[src/rtl/andpp_seq_mult.sv]
// andpp_seq_mult: sequential AND-partial-product unsigned multiplier, one multiplier bit per clock
//   Ports: clk, rst_n (async active-low); in_valid/in_ready/a/b accept an operand pair;
//   out_valid/out_ready/p deliver the 2*WIDTH-bit product; busy is high while multiplying.
//   Option: define ANDPP_ZERO_SKIP_EN to end the run after the highest set bit of b.
module andpp_seq_mult #(
   parameter int WIDTH = 4
) (
   input  logic               clk,
   input  logic               rst_n,
   input  logic               in_valid,
   output logic               in_ready,
   input  logic [WIDTH-1:0]   a,
   input  logic [WIDTH-1:0]   b,
   output logic               out_valid,
   input  logic               out_ready,
   output logic [2*WIDTH-1:0] p,
   output logic               busy
);
   localparam int CW = $clog2(WIDTH);
   typedef enum logic [1:0] {IDLE, RUN, DONE} state_t;
   state_t             state_q, state_d;
   logic [WIDTH-1:0]   a_q, a_d, b_q, b_d;
   logic [2*WIDTH-1:0] acc_q, acc_d, p_q, p_d, pp, sum;
   logic [CW-1:0]      cnt_q, cnt_d;
   logic               in_ready_q, in_ready_d, out_valid_q, out_valid_d, busy_q, busy_d, last;
   assign pp  = {{WIDTH{1'b0}}, a_q & {WIDTH{b_q[cnt_q]}}} << cnt_q;
   assign sum = acc_q + pp;
`ifdef ANDPP_ZERO_SKIP_EN
   // finish once no set bits remain above the one just processed
   assign last = ((b_q >> cnt_q) >> 1) == '0;
`else
   assign last = cnt_q == CW'(WIDTH - 1);
`endif
   always_comb begin
      state_d     = state_q;
      a_d         = a_q;
      b_d         = b_q;
      acc_d       = acc_q;
      cnt_d       = cnt_q;
      p_d         = p_q;
      in_ready_d  = in_ready_q;
      out_valid_d = out_valid_q;
      busy_d      = busy_q;
      case (state_q)
         IDLE: begin
            in_ready_d = 1'b1;
            if (in_valid && in_ready_q) begin
               state_d    = RUN;
               a_d        = a;
               b_d        = b;
               acc_d      = '0;
               cnt_d      = '0;
               in_ready_d = 1'b0;
               busy_d     = 1'b1;
            end
         end
         RUN: begin
            acc_d = sum;
            cnt_d = cnt_q + CW'(1);
            if (last) begin
               state_d     = DONE;
               p_d         = sum;
               busy_d      = 1'b0;
               out_valid_d = 1'b1;
            end
         end
         DONE: begin
            if (out_ready) begin
               state_d     = IDLE;
               out_valid_d = 1'b0;
               in_ready_d  = 1'b1;
            end
         end
         default: state_d = IDLE;
      endcase
   end
   always_ff @(posedge clk or negedge rst_n) begin
      if (!rst_n) begin
         state_q     <= IDLE;
         a_q         <= '0;
         b_q         <= '0;
         acc_q       <= '0;
         cnt_q       <= '0;
         p_q         <= '0;
         in_ready_q  <= 1'b0;
         out_valid_q <= 1'b0;
         busy_q      <= 1'b0;
      end else begin
         state_q     <= state_d;
         a_q         <= a_d;
         b_q         <= b_d;
         acc_q       <= acc_d;
         cnt_q       <= cnt_d;
         p_q         <= p_d;
         in_ready_q  <= in_ready_d;
         out_valid_q <= out_valid_d;
         busy_q      <= busy_d;
      end
   end
   assign in_ready  = in_ready_q;
   assign out_valid = out_valid_q;
   assign p         = p_q;
   assign busy      = busy_q;
endmodule

[config.mk]
export PLATFORM = ihp-sg13g2
export DESIGN_NAME = andpp_seq_mult
export DESIGN_NICKNAME = d
export VERILOG_FILES = /design/src/rtl/andpp_seq_mult.sv
export SDC_FILE = /design/constraint.sdc
export NUM_CORES = 1
export LEC_CHECK = 0
export ABC_AREA = 1
export BUFFER_PORTS_ARGS = -buffer_cell sg13g2_buf_1
export CORE_ASPECT_RATIO = 0.8
export CORE_MARGIN = 20
export CORE_UTILIZATION = 40
export DETAILED_ROUTE_END_ITERATION = 10
export SLEW_MARGIN = 40
export SYNTH_ARGS = -nofsm -noshare
export SYNTH_HDL_FRONTEND = slang
export SYNTH_SLANG_ARGS = --single-unit
[constraint.sdc]
create_clock -name clk -period 2.3 [get_ports clk]
set_clock_uncertainty 0.15 [all_clocks]
set_input_delay 0.115 -clock clk [delete_from_list [all_inputs] [get_ports clk]]
set_output_delay 0.115 -clock clk [all_outputs]
set_load 0.02 [all_outputs]
# After elaboration in Yosys (flattened, before gate mapping)

Cells that the tools add are included.

Memory bits (writable): 0
Memories kept: 0
Bits in read-only memories: 0
Input bits: 12
Latch bits: 0
Output and inout port bits: 11
Register bits: 31

Add/subtract/negate cells: 2
Multiplexer cells: 19
Div/mod/pow operators: 0
$lt $le $gt $ge: 1
Bitwise operators: 1
Equality and inequality tests: 6
Reduce and logical (&&, ||, !) cells: 12
Shift operators: 1
Multiply operators: 0

Operator list:

| operator              | count |
|---|---|
| $pmux W8 S2           | 1 |
| $reduce_and A3 Y1     | 3 |
| $add A8 B8 Y8         | 1 |
| $mux W2               | 4 |
| $mux W8               | 1 |
| $reduce_and A2 Y1     | 4 |
| $shl A4 B2 Y8         | 1 |
| $mux W1               | 7 |
| $ne A2 B2 Y1 const B  | 3 |
| $pmux W1 S2           | 3 |
| $pmux W2 S3           | 1 |
| $reduce_bool A2 Y1    | 3 |
| $and A4 B4 Y4         | 1 |
| $eq A2 B2 Y1 const B  | 2 |
| $pmux W2 S2           | 1 |
| $lt A2 B3 Y1 const B  | 1 |
| $add A2 B1 Y2 const B | 1 |
| $bmux W1 S2           | 1 |
| $eq A2 B1 Y1 const B  | 1 |
| $logic_not A2 Y1      | 1 |
| $logic_and A1 B1 Y1   | 1 |

# Longest topological paths before layout

Word-level depth: 6
Mapped depth: 23
Mapped depth without buffers: 22

# Worst setup path after synthesis

Ideal clock, no wire load.

Path kind: reg2reg
From: reg cnt_q[0]
To: reg p_q[7], in the netlist p[7]
Stages on the path, launching flop included: 21
Arrival: 1.492 ns
Slack: 0.538 ns
Buffers on the path: 0
Clock period less this slack: 1.762 ns
Data required time: 2.030 ns
Setup time: 0.120 ns
Path through: dfrbpq_1 inv_2 nand2_1 nand3_1 nand3_1 inv_2 nand3_1 nor2_2 a21oi_2 o21ai_1 nand2_1 nand2_2 nand2_2 nand2_2 nand2_2 nand2_2 nand2_2 nand2_1 nand2_2 nand3_1 nand2_1

Word-level cells in the longest chain between the ends: 5
Elaborated cells between the ends (all ways): 7
Those cells by class: 1 x add/sub; 1 x eq/ne; 1 x shift; 2 x mux; 1 x bitwise; 1 x reduce/logical

Ends and longest elaborated chain:

| what                          | RTL line | text |
|---|---|---|
| start: declaration            | 24       | `logic [CW-1:0] cnt_q, cnt_d;` |
| start signal: assignment      | 93       | `cnt_q <= cnt_d;` |
| $bmux W1 S2                   | 26       | `assign pp = {{WIDTH{1'b0}}, a_q & {WIDTH{b_q[cnt_q]}}} << cnt_q;` |
| $mux W1 (not written as such) | 26       |  |
| $and A4 B4 Y4                 | 26       |  |
| $shl A4 B2 Y8                 | 26       |  |
| $add A8 B8 Y8                 | 27       | `assign sum = acc_q + pp;` |
| end signal: assignment        | 94       | `p_q <= p_d;` |
| end: declaration              | 23       | `logic [2*WIDTH-1:0] acc_q, acc_d, p_q, p_d, pp, sum;` |

Parallel ways exist; a longest one is shown, timed or not. The select of a mux whose other input is x is not followed.
A chain may end at the register's enable or synchronous reset.

# Worst setup path after layout

From: reg cnt_q[0]
To: reg acc_q[7]

Word-level cells in the longest chain between the ends: 6

Ends and longest elaborated chain:

| what                          | RTL line | text |
|---|---|---|
| $bmux W1 S2                   | 26       |  |
| $mux W1 (not written as such) | 26       |  |
| $and A4 B4 Y4                 | 26       |  |
| $shl A4 B2 Y8 (*)             | 26       |  |
| $add A8 B8 Y8 (*)             | 27       |  |
| $pmux W8 S2 (*)               | 44       | `case (state_q)` |
| end signal: assignment        | 82       | `acc_q <= '0;` |
| end signal: assignment        | 92       | `acc_q <= acc_d;` |
| end: declaration              | 23       |  |

Every way passes the cells marked *; elsewhere a longest branch is shown, timed or not. The select of a mux whose other input is x is not followed.

==> summary.md <==
| Metric | Value |
|---|---|
| Status | `finished, final reports clean` |
| Worst-path cell chain | `nand2_2, nor2b_2, nor2_2, nand3_1, inv_2, nand3_1, nor2_2, a21oi_2, o21ai_1, nand2_1, nand2_2, nand2_2, nand2_2, nand2_2, nand2_2, nand2_2, nand3_1, nand3_1, nand2_1` |
| Min Tclk post-route | `1.98 ns` |
| I/O Buffers | `22` |
| RSZ-0062 raised after global routing | `no` |
| CTS Buffer Depth | `2` |
| Clock Sink Count | `31` |
| R2R Setup Slk | `0.32 ns` |
| Peak supply drop | `6080 uV` |
| Synth area leader | `dfrbpq_1` |
| Post-synthesis sequential area ratio | `0.531` |
| HPWL after DPL | `3540 um` |
| Critical Path Start Type | `flop` |
| Worst rel slew slack | `0.907` |
| Vias post-DR | `1253` |
| Worst Hold Class | `in -> async` |
| Setup TNS | `0 ns` |
| Fill cells | `399` |
| Critical Path RT | `2.25 ns` |
| Max-fanout violation count | `0` |
| FMAX | `0.504 GHz` |
| Clk slew on worst S/H paths | `0.04 ns` |
| Setup bufs post-CTS | `0` |
| Post-route ant nets | `0` |
| Final hold violations | `0` |
| Tot Pwr | `2.26 mW` |
| Share of cells above drive strength 1 | `0.122` |
| Die height | `116 um` |
| Critical Path End | `acc_q[7]` |
| Ys Warns | `1` |
| Worst r2r dst | `acc_q[7]` |
| Cts hold-fix bufs | `9` |
| Drt first pass iters | `4` |
| Clk Latency, worst-skew pair | `0.22 ns` |
| Register-to-Register Path Depth | `19` |
| Final #Nets | `234` |
| Crit path max fanout | `7` |
| Synthesis-to-finish area growth | `16.4%` |
| Final worst-path cycle share | `0.862` |
| Commonest cells post-synth | `dfrbpq_1 (31), nand2_1 (31), o21ai_1 (19), nand3_1 (13), inv_1 (12)` |
| Placer Congestion | `0.490` |
| Static Leak | `229 nW` |
| Final setup fails | `0` |
| Mapped Nets | `186` |
| Die W | `135 um` |
| Wire length per cell | `21.2 um` |
| DRC | `0` |
| Actual slew at the worst max-slew pin | `0.234 ns` |
| Number of tapcells | `0` |
| Synth unique cells | `22` |
| IO Count | `23` |
| Total gr overflow | `0` |
| Yosys reg bits | `31` |
| Mapped Cells | `174` |
| Post-DR vias/cell | `5.67` |
| TritonCTS clock tree | `done` |
| Post-synth top area share | `0.531` |
| Syn_area_per_cell | `16.4 sq um` |
| # rows | `19` |
| Worst EP arrival | `1.93 ns` |
| Synth area leaders | `dfrbpq_1 (53%), nand2_1 (7.9%), o21ai_1 (6.0%)` |
| GR peak layer | `Metal2` |
| All-Layer GR Usage | `0.0463` |
| Metal2 usage | `0.104` |
| Antenna violations before repair | `0` |
| Synthesized area | `2860 sq um` |
| First-pass GRT wire length | `7940 um` |
| Cts bufs inserted | `9` |
| Maxcap violations | `0` |
| Metal4 Use GR | `0` |
| CP Launch Point | `cnt_q[0]` |
| Setup crit end kind | `flop` |
| Iter 0 DRT Violations | `39` |
| Vias in the first global route | `1379` |
| Largest net degree at the start of global routing | `9` |
| Crit Path Class | `reg -> reg` |
| Root Driver | `buf_4` |
| CP most frequent cell | `nand2_2` |
| GR Util Metal3 | `0.0829` |
| Core area | `6760 sq um` |
| Critical Path Slowest Stage Cell | `dfrbpq_1` |
| R2r startpoint | `cnt_q[0]` |
| Power Dens Cells | `677 nW/um^2` |
| Post-CTS resize count | `0` |
| Maximum level of the CTS H-tree | `3` |
| Detailed Route WL | `4680 um` |
| CP peak stage delay | `0.24 ns` |
| Dominant synthesized flop cell | `dfrbpq_1` |
| Die area | `15600 sq um` |
| Slew Viols, Final | `0` |
| Initial core utilization | `0.423` |
| Diodes inserted | `0` |
## flip-flops by register name, summed over array words and instances (netlist names)
signal,flops
busy,1
cnt_q,2
state_q,2
a_q,4
acc_q,8
b_q,4
out_valid,1
p,8
in_ready,1
## how the worst min path moves through the flow
stage	startpoint	cells past startpoint	end	slack [ns]
after floorplan	out_ready	1	state_q[1]	0.05
after global placement	p[1]	2	p[1]	0.13
after detailed placement	p[0]	2	p[0]	0.13
after CTS	rst_n	1	cnt_q[1]	0.05
after global routing	rst_n	1	cnt_q[1]	0.06
final	rst_n	1	cnt_q[1]	0.05
## per-stage QoR
stage	area [sq um]	instances	utilization	worst slack (ns)	hold slack, ns
global route	3330	221	0.493	0.127	0.0608
floorplan	2860	174	-	0.538	0.0461
CTS	3330	221	0.493	0.320	0.0530
global placement	3050	202	0.451	0.383	0.126
finish	3330	221	0.493	0.317	0.0548
detailed placement	3050	202	0.451	0.347	0.129
## metal layers
layer | wire length [um] | up-vias | part of all wire
Metal5 | 0 | - | 0
Metal3 | 2320 | 9 | 0.50
Metal1 | - | 694 | -
Metal2 | 2310 | 550 | 0.49
Metal4 | 48 | 0 | 0.010
## cells in the final DEF (no fill, tap or decap)
cell type / n
nand2_2: 8
dfrbpq_1: 31
a21o_1: 4
nor2b_2: 3
o21ai_1: 19
nor2b_1: 3
and3_1: 1
nand3_1: 13
a21oi_1: 9
nand2_1: 31
xnor2_1: 7
mux2_1: 7
dlygate4sd3_1: 9
a22oi_1: 1
buf_4: 9
nor2_2: 3
nor3_1: 2
inv_1: 13
buf_1: 31
nand2b_1: 3
nor2_1: 10
a21oi_2: 1
inv_2: 3
## critical path: cells and delay by family, from the launching register on
kind,cells,cell delay (ns)
buffers and inverters,1,0.05
AO/OA/AOI/OAI,2,0.26
flip-flops,1,0.24
AND/OR/NAND/NOR,16,1.18
## cell type report
| class | instances | area (sq um) | share of cell area |
|---|---|---|---|
| Multi-Input combinational cell | 125 | 1220 | 0.365 |
| Timing Repair Buffer | 40 | 372 | 0.112 |
| Inverter | 15 | 87.1 | 0.0261 |
| Clock buffer | 9 | 131 | 0.0392 |
| Clock inverter | 1 | 5.44 | 0.00163 |
| Sequential cell | 31 | 1520 | 0.456 |
## power breakdown
| part | total (mW) | switching (mW) | internal [mW] |
|---|---|---|---|
| Clock | 0.270 | 0.125 | 0.144 |
| Combinational | 0.825 | 0.499 | 0.327 |
| Sequential | 1.16 | 0.0897 | 1.07 |
## cells by family after synthesis
family	count (synthesis)	share of synthesized area
and+or+nand+nor	77	0.230
AOI/OAI and AO/OA	34	0.115
buffers and inverters	18	0.0438
DFF	31	0.531
muxes	7	0.0444
xor gates and xnor gates	7	0.0355
(Power assumes the default switching activity.)
